## src/rtl/pipe_pkg.sv

```systemverilog
// Shared pipeline definitions: control-bus layout and the MA-stage FSM encoding.
package pipe_pkg;

   localparam int unsigned CB_W     = 22;

   // Control-bus bit positions, shared with the EX and RW stages
   localparam int unsigned CB_IS_LD = 0;
   localparam int unsigned CB_IS_ST = 1;
   localparam int unsigned CB_IS_WB = 2;

   typedef enum logic [0:0] {
      StIdle = 1'b0,
      StReq  = 1'b1
   } ma_state_t;

endpackage

```

## src/rtl/ma_timeout_ctr.sv

```systemverilog
// Wait-cycle counter for an outstanding data-memory request; tc_o flags the last allowed cycle.
module ma_timeout_ctr #(
   parameter int unsigned TIMEOUT_CYCLES = 64
) (
   input  logic clk,
   input  logic rst_n,
   input  logic clear_i,
   input  logic enable_i,
   output logic tc_o
);

   localparam int unsigned CntW = $clog2(TIMEOUT_CYCLES);
   localparam logic [CntW-1:0] Last = CntW'(TIMEOUT_CYCLES - 1);

   logic [CntW-1:0] cnt_q, cnt_d;

   assign tc_o = (cnt_q == Last);

   // Next count: clear wins; hold at terminal count so the value never wraps
   always_comb begin
      cnt_d = cnt_q;
      if (clear_i) begin
         cnt_d = '0;
      end else if (enable_i && !tc_o) begin
         cnt_d = cnt_q + CntW'(1);
      end
   end

   // Count register, falling-edge like the pipeline latches
   always_ff @(negedge clk or negedge rst_n) begin
      if (!rst_n) begin
         cnt_q <= '0;
      end else begin
         cnt_q <= cnt_d;
      end
   end

endmodule

```

## src/rtl/ma_stage.sv

```systemverilog
// Memory-access stage: issues loads/stores over a req/ready port and fills the MA/RW register.
module ma_stage
   import pipe_pkg::*;
#(
   parameter int unsigned ADDR_W         = 32,
   parameter int unsigned TIMEOUT_CYCLES = 64
) (
   input  logic              clk,
   input  logic              rst_n,
   input  logic              ma_valid,
   input  logic [31:0]       ma_pc,
   input  logic [31:0]       ma_alu_result,
   input  logic [31:0]       ma_op2,
   input  logic [31:0]       ma_ir,
   input  logic [CB_W-1:0]   ma_control_bus,
   output logic              stall,
   output logic              dmem_req,
   output logic              dmem_we,
   output logic [ADDR_W-1:0] dmem_addr,
   output logic [31:0]       dmem_wdata,
   input  logic              dmem_ready,
   input  logic [31:0]       dmem_rdata,
   output logic              rw_valid,
   output logic [31:0]       rw_pc,
   output logic [31:0]       rw_alu_result,
   output logic [31:0]       rw_ld_result,
   output logic [31:0]       rw_ir,
   output logic [CB_W-1:0]   rw_control_bus,
   output logic              bus_err
);

   ma_state_t         state_q, state_d;
   logic              dmem_req_q, dmem_req_d;
   logic              dmem_we_q, dmem_we_d;
   logic [ADDR_W-1:0] dmem_addr_q, dmem_addr_d;
   logic [31:0]       dmem_wdata_q, dmem_wdata_d;
   logic              rw_valid_q, rw_valid_d;
   logic [31:0]       rw_pc_q, rw_pc_d;
   logic [31:0]       rw_alu_q, rw_alu_d;
   logic [31:0]       rw_ld_q, rw_ld_d;
   logic [31:0]       rw_ir_q, rw_ir_d;
   logic [CB_W-1:0]   rw_cb_q, rw_cb_d;
   logic              bus_err_q, bus_err_d;

   logic is_ld, is_st, mem_op, in_req, tc, timeout_hit;

   assign is_ld       = ma_control_bus[CB_IS_LD];
   assign is_st       = ma_control_bus[CB_IS_ST];
   assign mem_op      = ma_valid & (is_ld | is_st);
   assign in_req      = (state_q == StReq);
   assign timeout_hit = in_req & tc;

   // Release upstream on the completing edge so the instruction is not re-issued
   assign stall = mem_op & ~(in_req & (dmem_ready | timeout_hit));

   ma_timeout_ctr #(
      .TIMEOUT_CYCLES(TIMEOUT_CYCLES)
   ) u_timeout_ctr (
      .clk      (clk),
      .rst_n    (rst_n),
      .clear_i  (~in_req),
      .enable_i (in_req & ~dmem_ready),
      .tc_o     (tc)
   );

   // Next-state: issue from IDLE, wait in REQ, complete on ready or timeout
   always_comb begin
      state_d      = state_q;
      dmem_req_d   = dmem_req_q;
      dmem_we_d    = dmem_we_q;
      dmem_addr_d  = dmem_addr_q;
      dmem_wdata_d = dmem_wdata_q;
      rw_valid_d   = 1'b0;
      rw_pc_d      = rw_pc_q;
      rw_alu_d     = rw_alu_q;
      rw_ld_d      = rw_ld_q;
      rw_ir_d      = rw_ir_q;
      rw_cb_d      = rw_cb_q;
      bus_err_d    = bus_err_q;
      case (state_q)
         StIdle: begin
            if (mem_op) begin
               state_d      = StReq;
               dmem_req_d   = 1'b1;
               dmem_we_d    = is_st;
               dmem_addr_d  = ma_alu_result[ADDR_W-1:0];
               dmem_wdata_d = ma_op2;
            end else begin
               rw_valid_d = ma_valid;
               rw_pc_d    = ma_pc;
               rw_alu_d   = ma_alu_result;
               rw_ld_d    = '0;
               rw_ir_d    = ma_ir;
               rw_cb_d    = ma_control_bus;
            end
         end
         StReq: begin
            if (dmem_ready || timeout_hit) begin
               state_d    = StIdle;
               dmem_req_d = 1'b0;
               rw_valid_d = 1'b1;
               rw_pc_d    = ma_pc;
               rw_alu_d   = ma_alu_result;
               rw_ir_d    = ma_ir;
               rw_cb_d    = ma_control_bus;
               // Ready on the terminal-count edge still counts as a normal completion
               rw_ld_d    = (dmem_ready && is_ld) ? dmem_rdata : '0;
               if (!dmem_ready) begin
                  bus_err_d = 1'b1;
               end
            end
         end
         default: state_d = StIdle;
      endcase
   end

   // State and pipeline-register update on the falling edge
   always_ff @(negedge clk or negedge rst_n) begin
      if (!rst_n) begin
         state_q      <= StIdle;
         dmem_req_q   <= 1'b0;
         dmem_we_q    <= 1'b0;
         dmem_addr_q  <= '0;
         dmem_wdata_q <= '0;
         rw_valid_q   <= 1'b0;
         rw_pc_q      <= '0;
         rw_alu_q     <= '0;
         rw_ld_q      <= '0;
         rw_ir_q      <= '0;
         rw_cb_q      <= '0;
         bus_err_q    <= 1'b0;
      end else begin
         state_q      <= state_d;
         dmem_req_q   <= dmem_req_d;
         dmem_we_q    <= dmem_we_d;
         dmem_addr_q  <= dmem_addr_d;
         dmem_wdata_q <= dmem_wdata_d;
         rw_valid_q   <= rw_valid_d;
         rw_pc_q      <= rw_pc_d;
         rw_alu_q     <= rw_alu_d;
         rw_ld_q      <= rw_ld_d;
         rw_ir_q      <= rw_ir_d;
         rw_cb_q      <= rw_cb_d;
         bus_err_q    <= bus_err_d;
      end
   end

   assign dmem_req       = dmem_req_q;
   assign dmem_we        = dmem_we_q;
   assign dmem_addr      = dmem_addr_q;
   assign dmem_wdata     = dmem_wdata_q;
   assign rw_valid       = rw_valid_q;
   assign rw_pc          = rw_pc_q;
   assign rw_alu_result  = rw_alu_q;
   assign rw_ld_result   = rw_ld_q;
   assign rw_ir          = rw_ir_q;
   assign rw_control_bus = rw_cb_q;
   assign bus_err        = bus_err_q;

endmodule

```

## config.mk

```make
export PLATFORM = ihp-sg13g2
export DESIGN_NAME = ma_stage
export DESIGN_NICKNAME = d
export VERILOG_FILES = /design/src/rtl/pipe_pkg.sv /design/src/rtl/ma_timeout_ctr.sv /design/src/rtl/ma_stage.sv
export SDC_FILE = /design/constraint.sdc
export NUM_CORES = 1
export LEC_CHECK = 0
export BUFFER_PORTS_ARGS = -buffer_cell sg13g2_buf_2
export CORE_ASPECT_RATIO = 1.25
export CORE_UTILIZATION = 48
export CTS_CLUSTER_DIAMETER = 200
export CTS_CLUSTER_SIZE = 6
export DETAILED_ROUTE_END_ITERATION = 12
export PLACE_DENSITY = 0.93
export SLEW_MARGIN = 20
export SYNTH_ARGS = -nofsm -noshare
export SYNTH_HDL_FRONTEND = slang
export SYNTH_SLANG_ARGS = --single-unit
```

## constraint.sdc

```tcl
create_clock -name clk -period 1.2 [get_ports clk]
set_input_delay 0.24 -clock clk [delete_from_list [all_inputs] [get_ports clk]]
set_output_delay 0.24 -clock clk [all_outputs]
set_load 0.1 [all_outputs]
```

==> results of run 1 <==
## cell usage after synthesis
master / number
buf_8: 7
nand2_1: 7
nor4_1: 1
a21o_1: 33
o21ai_1: 3
a22oi_1: 1
nor2b_1: 6
nand3b_1: 1
inv_1: 3
and4_1: 1
dfrbpq_1: 225
nand4_1: 1
mux2_1: 184
buf_4: 10
nand2b_1: 1
and2_1: 34
a21oi_1: 3
nor3_1: 2
and3_1: 1
buf_2: 7
nor2_1: 5
buf_1: 6
nand3_1: 2
or2_1: 1
## per-stage QoR
step                      cell area [sq um]  instances
after floorplan                       16570        545
after detailed placement              29660       1053
after global placement                29640       1050
## cell families after synthesis
logic type	Yosys count	share of synthesized area, %
muxes	184	21.07
DFF	225	69.56
and+or+nand+nor	63	3.573
AOI/OAI and AO/OA	40	3.057
buffers and inverters	33	2.737
==> flow_summary.ini, run 1 <==
[run_status]
outcome = did not finish
haltStage = clock tree synthesis
stop_error = [ERROR DPL-0038] Utilization greater than 100%, impossible to legalize

[placed_design]
place_ws_ns = -0.7998
io_buffers = 404
dp_hpwl_mm = 43.86
gp_routability_congestion = 0.6065

[floorplan]
dieHeight_um = 238.1
rows = 53
start_util_pct = 48.75
die_w_um = 197.5
ios = 405

[logic_synthesis]
syn_inst = 545
ys_ff_latch = 225
synth.avg_cell_area_sq_um = 29.07
ys_seq_area_share_pct = 69.56
yosys.area.top_type = dfrbpq_1
syn_nets = 731
syn-cell-area_sq_mm = 0.01585
yosys.area.top_type_share_pct = 69.56
ys_warn_count = 1
ys_top_cells_by_area = dfrbpq_1, mux2_1, a21o_1
synth.distinct_cells = 24

[cts]
cts-root-buf = buf_8
numCtsBuffers = 47
clockBufferDepth = 3
htreeDepth = 3
clock-sinks = 225
==> inputs of run 2 (changes only) <==
--- a/config.mk
+++ b/config.mk
@@ -6,12 +6,9 @@
 export NUM_CORES = 1
 export LEC_CHECK = 0
 export BUFFER_PORTS_ARGS = -buffer_cell sg13g2_buf_2
-export CORE_ASPECT_RATIO = 1.25
-export CORE_UTILIZATION = 48
-export CTS_CLUSTER_DIAMETER = 200
-export CTS_CLUSTER_SIZE = 6
+export CORE_UTILIZATION = 40
 export DETAILED_ROUTE_END_ITERATION = 12
-export PLACE_DENSITY = 0.93
+export PLACE_DENSITY_LB_ADDON = 0.15
 export SLEW_MARGIN = 20
 export SYNTH_ARGS = -nofsm -noshare
 export SYNTH_HDL_FRONTEND = slang
==> run 2 against run 1 <==
Compared with the run above:
- the flow now finishes, with violations (negative setup slack)
- synthesized area did not move
- synthesized cell count is the same
==> flow_summary.ini, run 2 <==
[cells_and_area]
syn2layout_area_growth_pct = 125.7
drive_gt1_share_pct = 50.42
final_cell_mix = buf_16, buf_1, inv_1
fin_nets = 1720
fin_cells = 1537
n_antenna_cell = 0
final_common_cell = buf_16

[placed_design]
dp_hpwl_mm = 35.02
gp_routability_congestion = 0.5944
dp.cells = 1032
io_buffers = 404

[logic_synthesis]
synthFlopType = dfrbpq_1
synth.most_common_cell = dfrbpq_1
synth_commonest_cells = dfrbpq_1, mux2_1, and2_1
synth.avg_cell_area_sq_um = 29.07
ys_warn_count = 1
ys_ff_latch = 225
ys_seq_area_share_pct = 69.56
syn-cell-area_sq_mm = 0.01585
syn_inst = 545
yosys.area.top_type_share_pct = 69.56
syn_nets = 731
yosys.area.top_type = dfrbpq_1
synth.distinct_cells = 24
ys_top_cells_by_area = dfrbpq_1, mux2_1, a21o_1

[floorplan]
rows = 52
ios = 405
fp.dieArea_sq_mm = 0.05477
taps = 0
dieHeight_um = 234.0
fp.coreArea_sq_mm = 0.03906
start_util_pct = 40.57
die_w_um = 234.0

[sta]
rsz0062_at_grt = true
fin_ws_ns = -0.7014
worstMarginPinSlew_ns = 0.2288
fin_setup_tns_ns = -142.00
skew_ns = 0.04550
hold_viol_final = 0
slew_headroom_pct = 90.87
maxSlewViolCount = 0
setup-violations-final = 436
fanout_violations = 0

[worst_setup_path]
reg2reg_from = u_timeout_ctr.cnt_q[3]$_DFFE_NN0P_
crit_fanout = 2
reg2reg_slack_ns = -0.21
required_ns = 0.96
reg2regPathDepth = 9
critical_path_class = flip-flop to output port
start_kind = flip-flop
regToRegEndpoint = rw_alu_result[19]$_DFFE_NN0P_
cp.arrival_ns = 1.66
end_kind = output port

[drt]
wl_mm = 64.67
wl_metal3_mm = 26.56
ant_nets = 0
drc = 0
dr.pass1.iters = 4
vias = 8742
top_layer = Metal5
wl_per_cell_um = 42.07
via_per_inst = 5.688
detail_route.wirelength.metal2_mm = 35.30
route.metal4.wl_mm = 2.603
drtIter0Drc = 665

[cts]
cts-root-buf = buf_8
numCtsBuffers = 38
clock-sinks = 225
insertion_delay_ns = 0.37
ctsHoldBuffers = 0
cts_tree = done
clockBufferDepth = 3
htreeDepth = 3
clk_pin_slew_ns = 0.03

[power]
power.density_mw_per_mm2 = 1310
peakVddDrop_uv = 35100
p_total_uw = 46850
p_leak_uw = 0.8449

[job]
timing.max_cap.violations = 0

[worst_hold_path]
hold_depth = 1
whs_endpoint = dmem_addr[7]$_DFFE_NN0P_
hold_path_class = flip-flop to flip-flop
min_from = dmem_addr[7]$_DFFE_NN0P_

[run_status]
outcome = finished, violations left
violations = negative setup slack

[global_routing]
grt_antenna_before_repair = 0
grt_pass1_wl_mm = 82.09
grt_start_max_net_pins = 9
grt_overflow = 0
track_usage_pct = 13.81
grt_pass1_vias = 8818
==> run 2: cell counts after synthesis <==
No cell type changed its count.
==> run 2: worst max-delay path, cell delays in order, from the launching register on <==
cell,delay [ns]
dfrbpq_1,0.20
nand4_1,0.14
nor2_2,0.09
o21ai_1,0.09
nor2b_2,0.12
buf_16,0.09
==> run 2: worst max path at each step <==
stage	endpoint	slack [ns]	start
final	stall	-0.70	u_timeout_ctr.cnt_q[3]$_DFFE_NN0P_
after floorplan	stall	-0.49	u_timeout_ctr.cnt_q[1]$_DFFE_NN0P_
after global routing	stall	-0.80	u_timeout_ctr.cnt_q[3]$_DFFE_NN0P_
after CTS	stall	-0.73	u_timeout_ctr.cnt_q[1]$_DFFE_NN0P_
after global placement	rw_pc[10]$_DFFE_NN0P_	-0.75	ma_control_bus[0]
after detailed placement	rw_pc[17]$_DFFE_NN0P_	-0.76	ma_control_bus[0]
==> run 2: area by class of cell <==
type,count,area (sq um)
timing repair buffer,755,16980
sequential,225,11420
multi-input combinational,287,4411
fill,710,3297
clock buffer,42,1709
clock inverter,226,1230
inverter,2,10.89
==> run 2: cells by family (layout without fill, tap and decap cells) <==
logic type             Yosys count  count (layout)  share of synthesized area, %
flip-flops                     225             225                         69.56
multiplexers                   184             184                         21.07
AND/OR/NAND/NOR                 63              63                         3.573
AO/OA/AOI/OAI                   40              40                         3.057
buffers and inverters           33            1025                         2.737
==> run 2: metal layers <==
metal / global-route usage, % / vias to the layer above
Metal5: 0.05722 / -
Metal4: 0.5959 / 14
Metal3: 20.55 / 273
Metal2: 35.62 / 4374
Metal1: - / 4081
==> run 2: metrics by stage <==
step | util, % | hold slack (ns) | worst slack, ns | cell area (sq um)
after global routing | 91.56 | 0.3507 | -0.8049 | 35760
after floorplan | - | 0.2753 | -0.4874 | 16570
after CTS | 89.76 | 0.3458 | -0.7268 | 35060
after detailed placement | 75.13 | 0.3305 | -0.7550 | 29350
after global placement | 75.13 | 0.3272 | -0.7515 | 29350
final | 91.56 | 0.3452 | -0.7014 | 35760
==> run 2: timing repair <==
action,4_1_cts,5_1_grt
setup buffers,161,84
pin swaps,34,3
cloned,0,0
resized for setup,131,27
setup endpoints to repair,437,437
==> run 2: power breakdown <==
part	switching (uW)	total (uW)	internal, uW
clock	4270	9430	5160
combinational	10500	22000	11500
sequential	1960	15400	13500
total	16700	46900	30100
Note: power is estimated with default switching activity, not from simulation.
==> inputs of run 3 (changes only) <==
--- a/config.mk
+++ b/config.mk
@@ -6,6 +6,8 @@
 export NUM_CORES = 1
 export LEC_CHECK = 0
 export BUFFER_PORTS_ARGS = -buffer_cell sg13g2_buf_2
+export CELL_PAD_IN_SITES_DETAIL_PLACEMENT = 1
+export CELL_PAD_IN_SITES_GLOBAL_PLACEMENT = 1
 export CORE_UTILIZATION = 40
 export DETAILED_ROUTE_END_ITERATION = 12
 export PLACE_DENSITY_LB_ADDON = 0.15
==> run 3 against run 2 <==
Compared with the run above:
- synthesized cell count unchanged
- the flow now stops in global routing
- synthesized area is the same
==> flow_summary.ini, run 3 <==
[logic_synthesis]
yosys.area.top_type = dfrbpq_1
muxShareOfSynthArea_pct = 21.07
syn_nets = 731
synth-xor-area-share_pct = 0
synth_compound_area_share_pct = 3.057
syn_inst = 545
ys_ff_latch = 225
synth.most_common_cell = dfrbpq_1
ys_top_cells_by_area = dfrbpq_1, mux2_1, a21o_1
syn-cell-area_sq_mm = 0.01585
synthFlopType = dfrbpq_1
synth.distinct_cells = 24
synth.avg_cell_area_sq_um = 29.07
ys_warn_count = 1
ys_seq_area_share_pct = 69.56
yosys.area.top_type_share_pct = 69.56
synth_commonest_cells = dfrbpq_1, mux2_1, and2_1
yosys.area_share.simple_pct = 3.573
synth_comb_area_leader = multiplexers

[placed_design]
place_ws_ns = -0.8059
gp_routability_congestion = 0.5913
dp.cells = 1039
io_buffers = 404
dp_hpwl_mm = 41.08

[run_status]
outcome = did not finish
haltStage = global routing
stop_error = [ERROR DPL-0033] detailed placement checks failed during check placement.

[global_routing]
grt_start_max_net_pins = 9
grt_antenna_before_repair = 0

[cts]
clockBufferDepth = 3
htreeDepth = 3
clock-sinks = 225
cts-root-buf = buf_8
numCtsBuffers = 38

[floorplan]
rows = 52
dieHeight_um = 234.0
start_util_pct = 40.57
ios = 405
die_w_um = 234.0

[sta]
postGrtWorstEndpoint = stall
endpoint_type = primary output
## run 3: logic make-up after synthesis
logic type | after synthesis
AOI/OAI and AO/OA | 40
and+or+nand+nor | 63
muxes | 184
buffers and inverters | 33
DFF | 225
## run 3: timing repair
item                       4_1_cts
pin swaps                        4
gates resized for setup         62
setup buffers                    4
setup endpoints to repair      439
hold buffers                     0
## run 3: through the flow
stage	instance area [sq um]	utilization [%]	TNS [ns]
floorplan	16570	-	-93.90
CTS	32500	83.19	-159.09
detailed placement	29150	74.64	-197.79
global placement	29150	74.64	-194.66
